### config.mk
export PLATFORM = asap7
export DESIGN_NAME = cop0_reg_bank
export DESIGN_NICKNAME = d
export VERILOG_FILES = /design/src/rtl/cop0_reg_bank.sv
export SDC_FILE = /design/constraint.sdc
export NUM_CORES = 1
export LEC_CHECK = 0
export BUFFER_PORTS_ARGS = -buffer_cell BUFx2_ASAP7_75t_R
export CAP_MARGIN = 20
export CORE_ASPECT_RATIO = 1.5
export CORE_MARGIN = 1
export CORE_UTILIZATION = 45
export CORNER = TC
export DETAILED_ROUTE_END_ITERATION = 10
export MAX_ROUTING_LAYER = M5
export PLACE_DENSITY_LB_ADDON = 0.1
export SLEW_MARGIN = 15
export SYNTH_ARGS = -nofsm -noshare
export SYNTH_HDL_FRONTEND = slang
export SYNTH_SLANG_ARGS = --single-unit
### constraint.sdc
# times in ps, capacitances in fF
create_clock -name clk_i -period 860 [get_ports clk_i]
set_input_delay 0 -clock clk_i [delete_from_list [all_inputs] [get_ports clk_i]]
set_output_delay 0 -clock clk_i [all_outputs]
set_load 0.5 [all_outputs]
### src/rtl/cop0_reg_bank.sv
// cop0_reg_bank: MIPS32 coprocessor-0 register bank. It commits exception reports, serves MTC0/MFC0 and ERET,
// runs Count/Compare and drives the exception vector, ERET target and interrupt request.
// Ports:
//   clk_i, reset_i                 clock, asynchronous active-high reset
//   exc_*_i                        exception report (happen, in_bd, code, epc, load_addr, badvaddr, load_ce, ce)
//   eret_i                         ERET commits this cycle
//   wr_en_i/wr_rd_i/wr_sel_i/wr_data_i   MTC0 write port
//   rd_rd_i/rd_sel_i -> rd_data_o  MFC0 combinational read port
//   hw_int_i                       hardware interrupt levels
//   ll_set_i/ll_addr_i             LL address capture
//   int_req_o, exc_vector_o, eret_target_o, kernel_mode_o   fetch-stage controls
//   status_o, epc_o, errorepc_o, ebase_o                    raw register values
module cop0_reg_bank #(
    parameter logic [9:0] CPU_NUMBER = 10'd0,
    parameter int         COUNT_DIV  = 2
) (
    input  logic        clk_i,
    input  logic        reset_i,
    input  logic        exc_happen_i,
    input  logic        exc_in_bd_i,
    input  logic [4:0]  exc_code_i,
    input  logic [31:0] exc_epc_i,
    input  logic        exc_load_addr_i,
    input  logic [31:0] exc_badvaddr_i,
    input  logic        exc_load_ce_i,
    input  logic [1:0]  exc_ce_i,
    input  logic        eret_i,
    input  logic        wr_en_i,
    input  logic [4:0]  wr_rd_i,
    input  logic [2:0]  wr_sel_i,
    input  logic [31:0] wr_data_i,
    input  logic [4:0]  rd_rd_i,
    input  logic [2:0]  rd_sel_i,
    output logic [31:0] rd_data_o,
    input  logic [5:0]  hw_int_i,
    input  logic        ll_set_i,
    input  logic [31:0] ll_addr_i,
    output logic        int_req_o,
    output logic [31:0] exc_vector_o,
    output logic [31:0] eret_target_o,
    output logic [31:0] status_o,
    output logic [31:0] epc_o,
    output logic [31:0] errorepc_o,
    output logic [31:0] ebase_o,
    output logic        kernel_mode_o
);
    localparam int             DW          = COUNT_DIV > 1 ? $clog2(COUNT_DIV) : 1;
    localparam logic [DW-1:0]  DIV_LAST    = DW'(COUNT_DIV - 1);
    localparam logic [31:0]    STATUS_MASK = 32'hF040_FF17;
    localparam logic [31:0]    EBASE_MASK  = 32'h3FFF_F000;

    logic [31:0]   badvaddr_q, badvaddr_d, count_q, count_d, compare_q, compare_d;
    logic [31:0]   status_q, status_d, epc_q, epc_d, ebase_q, ebase_d;
    logic [31:0]   lladdr_q, lladdr_d, errorepc_q, errorepc_d;
    logic [DW-1:0] div_q, div_d;
    logic          bd_q, bd_d, ti_q, ti_d, iv_q, iv_d;
    logic [1:0]    ce_q, ce_d;
    logic [7:0]    ip_q, ip_d;
    logic [4:0]    code_q, code_d;
    logic [31:0]   cause;
    logic          exl, erl, div_wrap, inc;
    logic          wr_count, wr_compare, wr_status, wr_cause, wr_epc, wr_ebase, wr_errorepc;

    assign exl         = status_q[1];
    assign erl         = status_q[2];
    assign wr_count    = wr_en_i && wr_rd_i == 5'd9  && wr_sel_i == 3'd0;
    assign wr_compare  = wr_en_i && wr_rd_i == 5'd11 && wr_sel_i == 3'd0;
    assign wr_status   = wr_en_i && wr_rd_i == 5'd12 && wr_sel_i == 3'd0;
    assign wr_cause    = wr_en_i && wr_rd_i == 5'd13 && wr_sel_i == 3'd0;
    assign wr_epc      = wr_en_i && wr_rd_i == 5'd14 && wr_sel_i == 3'd0;
    assign wr_ebase    = wr_en_i && wr_rd_i == 5'd15 && wr_sel_i == 3'd1;
    assign wr_errorepc = wr_en_i && wr_rd_i == 5'd30 && wr_sel_i == 3'd0;
    assign div_wrap    = div_q == DIV_LAST;
    // An MTC0 Count restarts the divider, so that cycle never increments.
    assign inc         = div_wrap && !wr_count;

    assign cause = {bd_q, ti_q, ce_q, 4'd0, iv_q, 7'd0, ip_q, 1'b0, code_q, 2'd0};

    always_comb begin
        div_d       = (wr_count || div_wrap) ? '0 : div_q + DW'(1);
        count_d     = wr_count ? wr_data_i : count_q + 32'(inc);
        compare_d   = wr_compare ? wr_data_i : compare_q;
        // A Compare write clears TI even when the same edge would have matched.
        ti_d        = wr_compare ? 1'b0 : (inc && count_d == compare_q) ? 1'b1 : ti_q;
        // Hardware IP bits are resampled every cycle; only IP[1:0] are software state.
        ip_d        = {ti_q | hw_int_i[5], hw_int_i[4:0], (wr_cause && !exc_happen_i) ? wr_data_i[9:8] : ip_q[1:0]};
        iv_d        = (wr_cause && !exc_happen_i) ? wr_data_i[23] : iv_q;
        status_d    = exc_happen_i ? (status_q | 32'h2) :
                      eret_i       ? (status_q & (erl ? ~32'h4 : ~32'h2)) :
                      wr_status    ? (wr_data_i & STATUS_MASK) : status_q;
        // Nested exceptions keep the EPC/BD of the outermost fault.
        epc_d       = exc_happen_i ? (exl ? epc_q : exc_epc_i) : wr_epc ? wr_data_i : epc_q;
        bd_d        = (exc_happen_i && !exl) ? exc_in_bd_i : bd_q;
        code_d      = exc_happen_i ? exc_code_i : code_q;
        badvaddr_d  = (exc_happen_i && exc_load_addr_i) ? exc_badvaddr_i : badvaddr_q;
        ce_d        = (exc_happen_i && exc_load_ce_i) ? exc_ce_i : ce_q;
        ebase_d     = wr_ebase ? ((ebase_q & ~EBASE_MASK) | (wr_data_i & EBASE_MASK)) : ebase_q;
        errorepc_d  = wr_errorepc ? wr_data_i : errorepc_q;
        lladdr_d    = ll_set_i ? ll_addr_i : lladdr_q;
    end

    always_ff @(posedge clk_i or posedge reset_i) begin
        if (reset_i) begin
            badvaddr_q <= '0;
            count_q    <= '0;
            compare_q  <= '0;
            status_q   <= 32'h0040_0004;
            epc_q      <= '0;
            ebase_q    <= 32'h8000_0000 | 32'(CPU_NUMBER);
            lladdr_q   <= '0;
            errorepc_q <= '0;
            div_q      <= '0;
            bd_q       <= 1'b0;
            ti_q       <= 1'b0;
            iv_q       <= 1'b0;
            ce_q       <= '0;
            ip_q       <= '0;
            code_q     <= '0;
        end else begin
            badvaddr_q <= badvaddr_d;
            count_q    <= count_d;
            compare_q  <= compare_d;
            status_q   <= status_d;
            epc_q      <= epc_d;
            ebase_q    <= ebase_d;
            lladdr_q   <= lladdr_d;
            errorepc_q <= errorepc_d;
            div_q      <= div_d;
            bd_q       <= bd_d;
            ti_q       <= ti_d;
            iv_q       <= iv_d;
            ce_q       <= ce_d;
            ip_q       <= ip_d;
            code_q     <= code_d;
        end
    end

    always_comb begin
        rd_data_o = '0;
        case ({rd_rd_i, rd_sel_i})
            {5'd8,  3'd0}: rd_data_o = badvaddr_q;
            {5'd9,  3'd0}: rd_data_o = count_q;
            {5'd11, 3'd0}: rd_data_o = compare_q;
            {5'd12, 3'd0}: rd_data_o = status_q;
            {5'd13, 3'd0}: rd_data_o = cause;
            {5'd14, 3'd0}: rd_data_o = epc_q;
            {5'd15, 3'd1}: rd_data_o = ebase_q;
            {5'd17, 3'd0}: rd_data_o = lladdr_q;
            {5'd30, 3'd0}: rd_data_o = errorepc_q;
            default:       rd_data_o = '0;
        endcase
    end

    assign int_req_o     = status_q[0] && !exl && !erl && |(ip_q & status_q[15:8]);
    // Interrupt reports with IV set use the dedicated +0x200 entry.
    assign exc_vector_o  = (status_q[22] ? 32'hBFC0_0200 : {ebase_q[31:12], 12'h000}) +
                           {20'd0, (iv_q && code_q == 5'd0) ? 12'h200 : 12'h180};
    assign eret_target_o = erl ? errorepc_q : epc_q;
    assign kernel_mode_o = !status_q[4] || exl || erl;
    assign status_o      = status_q;
    assign epc_o         = epc_q;
    assign errorepc_o    = errorepc_q;
    assign ebase_o       = ebase_q;
endmodule

==> results.md, run 1 <==
* Outcome: finished clean
* Number of max-cap violations at 0
* Number of buffers created by CTS at 14
* CTS tree: built
* CP Launch Type: flip-flop
* Synthesis-stage register bit count at ~250
* Mapped Cells at 1,569
* Share of the synthesized area in the top cell type at a little over two fifths
* CP max stage delay at between 80 and 90 ps
* CP Cell Sequence: OR5x1 -> OR3x1 -> OR3x1 -> OA211x2 -> AO32x1 -> OR5x1 -> OR5x1 -> NOR3x1 -> AO22x2
* Max Root-Sink Buffers at 3
* Clock Sinks at roughly 250
* Syn Std Cell Area at 217 µm²
* Crit path max fanout at 13
* Final hold vios at 0
* Final period util at roughly 60%
* Share of cells above drive strength 1 at 51.9%
* Final HPWL DP at 4630 µm
* Initial Utilization at 45.4%
* Crit. End Element: flip-flop
* Seq/Total Area, Yosys at between 40% and 50%
* Hold crit path type: primary input to flip-flop
* Yosys cell types at 41
* Synth-to-Final Area Change at 37.9%
* Yosys warns at 1
* CP startpoint: div_q
* Reg2Reg Setup Slack at approximately 350 ps
* Worst-Skew Late Latency at 85 ps
* Inserted Diodes at 0
* Static Leak at 251 nW
* Number of global-route vias before repair at 18,136
* Final WL at between 7000 and 8000 µm
* Hold_ws at 1.39 ps
* Placed Area at around 250 µm²
* Synthesized area per cell at around 0.14 µm²
* Die height at 28.9 µm
* H-tree depth at 1
* Asr flop ratio synth at between 90% and 100%
* Worst path arrival time at ~580 ps
* Final Util at a little over three fifths
* I/O Pins at approximately 390
* Worst clock skew at between 9 and 10 ps
* Wirelength per Cell at 2.46 µm
* Top cells by area, synth: DFFASRHQNx1 43%, OA21x2 10%, NAND2x1 9.1%, BUFx2 4.5%, AO21x1 4.5%
* Largest net degree at the start of global routing at roughly 90
* GRT overflow at 0
* Post-synth top flop: DFFASRHQNx1
* Crit path to: ti_q
* Area leader, netlist: DFFASRHQNx1
* Via density per instance at 6.98
* DRC at 0
* Final TNS setup at 0 ps
* Die width at between 15 and 20 µm
* Pwr dens at between 2000 and 3000 mW/mm²
* Via count at 20,035
* Final slew viol count at 0
* Worst Tran Pin Value at between 200 and 250 ps
* Die ar. at 576 µm²
* CP max-delay cell: DFFASRHQNx1
* First-pass GRT wire length at a little over 10,000 µm
* Worst R2R Path Depth at 9
* IO Port Bufs at ~350
* Hold Path Cell Cnt at 6
* Root buffer selected by CTS: BUFx8
* Peak supply drop at 1380 µV
* Fmax at around 1.9 GHz
* Sequential share of power at 42.4%
* Fin nets at approximately 2,800
* DRT iter0 DRCs at approximately 350
* Total GRT Usage at 18.6%
* Final setup violation count at 0
* Tot Pwr at between 800 and 900 µW
* DRT antenna net count at 0
* 1st-pass router iterations at 4
* RSZ-0062 raised after global routing: false
* Kind of critical path: flip-flop to flip-flop
* Switching share of power at between 30% and 40%
* Area of the core at ~480 µm²
* Critical R2R Launch: div_q
* Buffer count from post-CTS setup fixing at 0
* Crit path time final at around 510 ps
* FF-to-FF End: ti_q
* Clk pwr share at 28.1%
* Slew HR at between 20 and 30%
* Critical Path RT at slightly above 900 ps
* Net Sw Power at ~270 µW
* Most frequent CP cell: OR5x1
* Clock slew at reported path FFs at between 15 and 20 ps
* Post-route cell area at between 200 and 300 µm²
* Row count at 99
* RePlAce Congestion at 0.675
* Int Power at between 500 and 600 µW
* Gate power share at 29.5%
-- metal layers --
layer / routed length, µm / track usage, % / part of all wire (%)
M6: 0 / - / 0
M2: 2340 / 31.1 / 33
M3: 3700 / 31.9 / 52
M7: 0 / - / 0
M4: 756 / 2.79 / 11
M5: 262 / 3.25 / 3.7
-- flip-flops by register name, summed over array words and instances (netlist names) --
name,flops
div_q,1
lladdr_q,32
status_o,17
ti_q,1
iv_q,1
ebase_o,18
compare_q,32
ce_q,2
count_q,32
badvaddr_q,32
bd_q,1
ip_q,8
errorepc_o,32
epc_o,32
code_q,5
-- power groups by stage --
| stage | registers [mW] | logic, mW | clock network, mW |
|---|---|---|---|
| 3_5_place_dp | 0.371 | 0.200 | 0 |
| 5_1_grt | 0.366 | 0.265 | 0.251 |
| 4_1_cts | 0.364 | 0.242 | 0.241 |
| 2_1_floorplan | 0.363 | 0.149 | 0 |
| 6_report | 0.365 | 0.253 | 0.241 |
| 3_3_place_gp | 0.370 | 0.199 | 0 |
-- final cells by class --
cell class	count	area, µm²
Inverter	160	7.13
Sequential cell	246	93.3
Fill cell	2624	178
Multi-Input combinational cell	1022	106
Tie cell	285	12.5
Tap cell	198	5.77
Clock buffer	19	4.97
Timing Repair Buffer	939	69.1
Clock inverter	3	0.219
-- worst max-delay path, delay by kind of cell, from the launching register on --
| family | cells | cell delay, ps |
|---|---|---|
| and+or+nand+nor | 6 | 306 |
| DFF | 1 | 84 |
| AOI/OAI and AO/OA | 3 | 102 |
-- synth_stat cells (all sizes together), types with 15 or more instances --
library cell and count:
AND2 67, AND3 26, AO21 112, BUF 139, DFFASRHQN 246, INV 160
NAND2 227, NOR2 48, OA21 215, OA22 36, OA222 37, OAI22 36
OR2 16, OR3 57, OR4 25, XNOR2 25, XOR2 15
-- worst min path at each step --
| stage | from | end | slack (ps) |
|---|---|---|---|
| 2_1_floorplan | hw_int_i[0] | ip_q[2] | -10 |
| 3_3_place_gp | hw_int_i[0] | ip_q[2] | 6 |
| 3_5_place_dp | hw_int_i[1] | ip_q[3] | 5 |
| 4_1_cts | hw_int_i[0] | ip_q[2] | -53 |
| 5_1_grt | exc_badvaddr_i[3] | badvaddr_q[3] | 0.3 |
| 6_report | hw_int_i[0] | ip_q[2] | 1 |
-- logic make-up (layout without fill, tap and decap cells) --
| family | Yosys count | in the layout | synth area share (%) |
|---|---|---|---|
| simple gates | 507 | 507 | 21.3 |
| buf+inv | 299 | 1121 | 7.95 |
| other cells | 2 | 285 | 0.0403 |
| flops | 246 | 246 | 43.0 |
| xor+xnor | 40 | 40 | 2.98 |
| compound gates | 475 | 475 | 24.8 |
-- repair_timing --
item	in CTS	in global routing
hold buffers	461	111
setup endpoints to repair	0	0
endpoints found under the hold margin	318	88
-- placed cells by master (no fill, tap or decap), types with 16 or more instances in the layout --
master       count
OA21x2         215
BUFx2          924
TIEHIx1        248
NOR2x1          48
AND3x1          26
OR2x2           16
INVx1          157
DFFASRHQNx1    246
OR4x1           24
NAND2x1        227
AND2x2          67
TIELOx1         37
AO21x1         111
OA22x2          36
OAI22x1         36
OA222x2         37
OR3x1           56
XNOR2x2         23
-- stage by stage --
step / setup slack (ps) / std cells
floorplan: 391 / 1852
global placement: 325 / 2278
detailed placement: 318 / 2278
CTS: 350 / 2761
global route: 338 / 2872
finish: 346 / 2872
Note: power is estimated with default switching activity, not from simulation.
==> run 2: changes to the inputs <==
==> constraint.sdc (replaced) <==
# times in ps, capacitances in fF
create_clock -name clk_i -period 520 [get_ports clk_i]
set_input_delay 0 -clock clk_i [delete_from_list [all_inputs] [get_ports clk_i]]
set_output_delay 0 -clock clk_i [all_outputs]
set_load 0.5 [all_outputs]
==> results.md, run 2 (synthesis gave the netlist of run 1 again) <==
* Row count at 99 (unchanged)
* I/O Pins at 392 (unchanged)
* Final setup violation count at 0 (unchanged)
* GRT overflow at 0 (unchanged)
* Final TNS setup at 0 ps (unchanged)
* Tot Pwr at 1.43 mW (+67%)
* First-pass GRT wire length at 10,300 µm (+1.0%)
* Worst R2R Path Depth at 10 (+1)
* Peak supply drop at 2960 µV (+110%)
* Placed Area at 254 µm² (+0.75%)
* Wirelength per Cell at 2.48 µm (+1.0%)
* IO Port Bufs at 352 (unchanged)
* GR Util M4 at 2.91% (+0.12 points)
* Clock slew at reported path FFs at 22 ps (+5 ps)
* Final hold vios at 0 (unchanged)
* Share of cells above drive strength 1 at 52.0% (+0.072 points)
* DRT antenna net count at 0 (unchanged)
* DRT iter0 DRCs at 407 (+18%)
* Largest net degree at the start of global routing at 112 (+26%)
* Final slew viol count at 0 (unchanged)
* Static Leak at 254 nW (+1.1%)
* RSZ-0062 raised after global routing: false
* Critical Path RT at 583 ps (-343 ps)
* Worst clock skew at 7.67 ps (-1.82 ps)
* Via count at 20,039 (+0.020%)
* Final period util at 92.0% (+32 points)
* Hold Path Cell Cnt at 6 (unchanged)
* 1st-pass router iterations at 4 (unchanged)
* Final HPWL DP at 4860 µm (+4.9%)
* Synth-to-Final Area Change at 38.4%
* Inserted Diodes at 0 (unchanged)
* Final WL at 7150 µm (+1.2%)
* Pwr dens at 4770 mW/mm² (+66%)
* Most frequent cells in the layout: 909 x BUFx2, 248 x TIEHIx1, 246 x DFFASRHQNx1
* Max Root-Sink Buffers at 3 (unchanged)
* Die height at 28.9 µm (unchanged)
* Worst-Skew Late Latency at 84 ps (-2 ps)
* Initial Utilization at 45.4% (unchanged)
* H-tree depth at 1 (unchanged)
* RePlAce Congestion at 0.679 (+0.46%)
* GR Util M3 at 32.7% (+0.88 points)
* Die width at 19.9 µm (unchanged)
* Root buffer selected by CTS: BUFx8
* Crit path time final at 479 ps (-35.6 ps)
* Number of global-route vias before repair at 18,394 (+1.4%)
* Number of buffers created by CTS at 15 (+1)
* Final Non-Filler Cells at 2,876 (+0.14%)
* Via density per instance at 6.97 (-0.12%)
* Worst path arrival time at 542 ps (-39 ps)
* Clock Sinks at 246 (unchanged)
* Global route hottest layer: M3
* Fmax at 2.09 GHz (+7.4%)
* FILL cells at 2,655 (+1.2%)
* Outcome: finished clean
* Number of max-cap violations at 0 (unchanged)
* CP Launch Type: flip-flop
* Total GRT Usage at 18.9% (+0.32 points)
* DRC at 0 (unchanged)
* Final worst slack at 41.4 ps (-304 ps)
* CTS tree: built
* Fin nets at 2,836 (+0.071%)
* Commonest non-fill, non-tap cell in the layout: BUFx2
* Placed cells at 2,297 (+0.83%)
* Post-route cell area at 300 µm² (+0.33%)
* Crit path max fanout at 8 (-5)
* Worst Tran Pin Value at 256 ps (+18.9 ps)
* Area of the core at 478 µm² (unchanged)
* Hold crit path type: primary input to flip-flop
* Global Route M2 Usage at 31.0% (-0.13 points)
* Crit. End Element: flip-flop
* Kind of critical path: flip-flop to flip-flop
* Setup Slack @ Placement at 49.4 ps (-268 ps)
* Die ar. at 576 µm² (unchanged)
* Slew HR at 20.1% (-5.9 points)
[run 2: changes by cell type in the layout (fill, tap and decap cells not counted), sizes merged]
| cell | previous run | this run |
|---|---|---|
| BUF | 958 | 961 |
| CKINVDC | 0 | 1 |
[run 2: final cells by class]
cell class | instances | area (µm²) | area share, %
tie cells | 285 | 12.5 | 4.15
flip-flops and latches | 246 | 93.3 | 31.0
repair buffers | 940 | 69.6 | 23.2
multi-input cells | 1022 | 106 | 35.5
clock buffers | 21 | 5.04 | 1.68
well taps | 198 | 5.77 | 1.92
inverters | 160 | 7.13 | 2.37
clock inverters | 4 | 0.554 | 0.184
[run 2: power by group]
group          internal (mW)  total (mW)  switching (mW)
Sequential             0.529       0.601          0.0719
Combinational          0.249       0.425           0.176
Clock                  0.204       0.405           0.201
Total                  0.983        1.43           0.448
[run 2: metal layers]
metal  wire [µm]  vias up
M7             0        -
M6             0        0
M5           275        0
M4           753      244
M3          3790     1463
M2          2330    11098
M1             -     7234
[run 2: what timing repair did]
item,CTS,global route
endpoints found under the hold margin,357,79
hold buffers,467,87
setup buffers,0,0
endpoints found under the setup margin,0,0
[run 2: worst max-delay path: stages (launching register included)]
cell and delay (ps):
DFFASRHQNx1 79, OR5x1 66, OR3x1 51, BUFx3 36, OR3x2 45, AND4x1 22, OR5x1 40, OR5x1 38
OR4x1 42, NOR3x1 15, AO22x2 22
[run 2: path summary, 6_finish.rpt]
check | start | end | slack, ps
worst max register to register | count_q[1] | ti_q | 41
worst max-delay path | count_q[1] | ti_q | 41
worst min register to register | status_o[29] | status_o[29] | 75
min in group asynchronous | reset_i | status_o[2] | 14
max in group asynchronous | reset_i | epc_o[23] | 383
worst min-delay path | exc_epc_i[26] | epc_o[26] | 0.8
[run 2: per-stage QoR]
stage / hold WS, ps / util (%)
after floorplan: -10.4 / -
after global placement: 5.57 / 53.2
after detailed placement: 5.52 / 53.2
after CTS: -52.8 / 61.5
after global routing: 0.528 / 62.9
final: 0.769 / 62.9
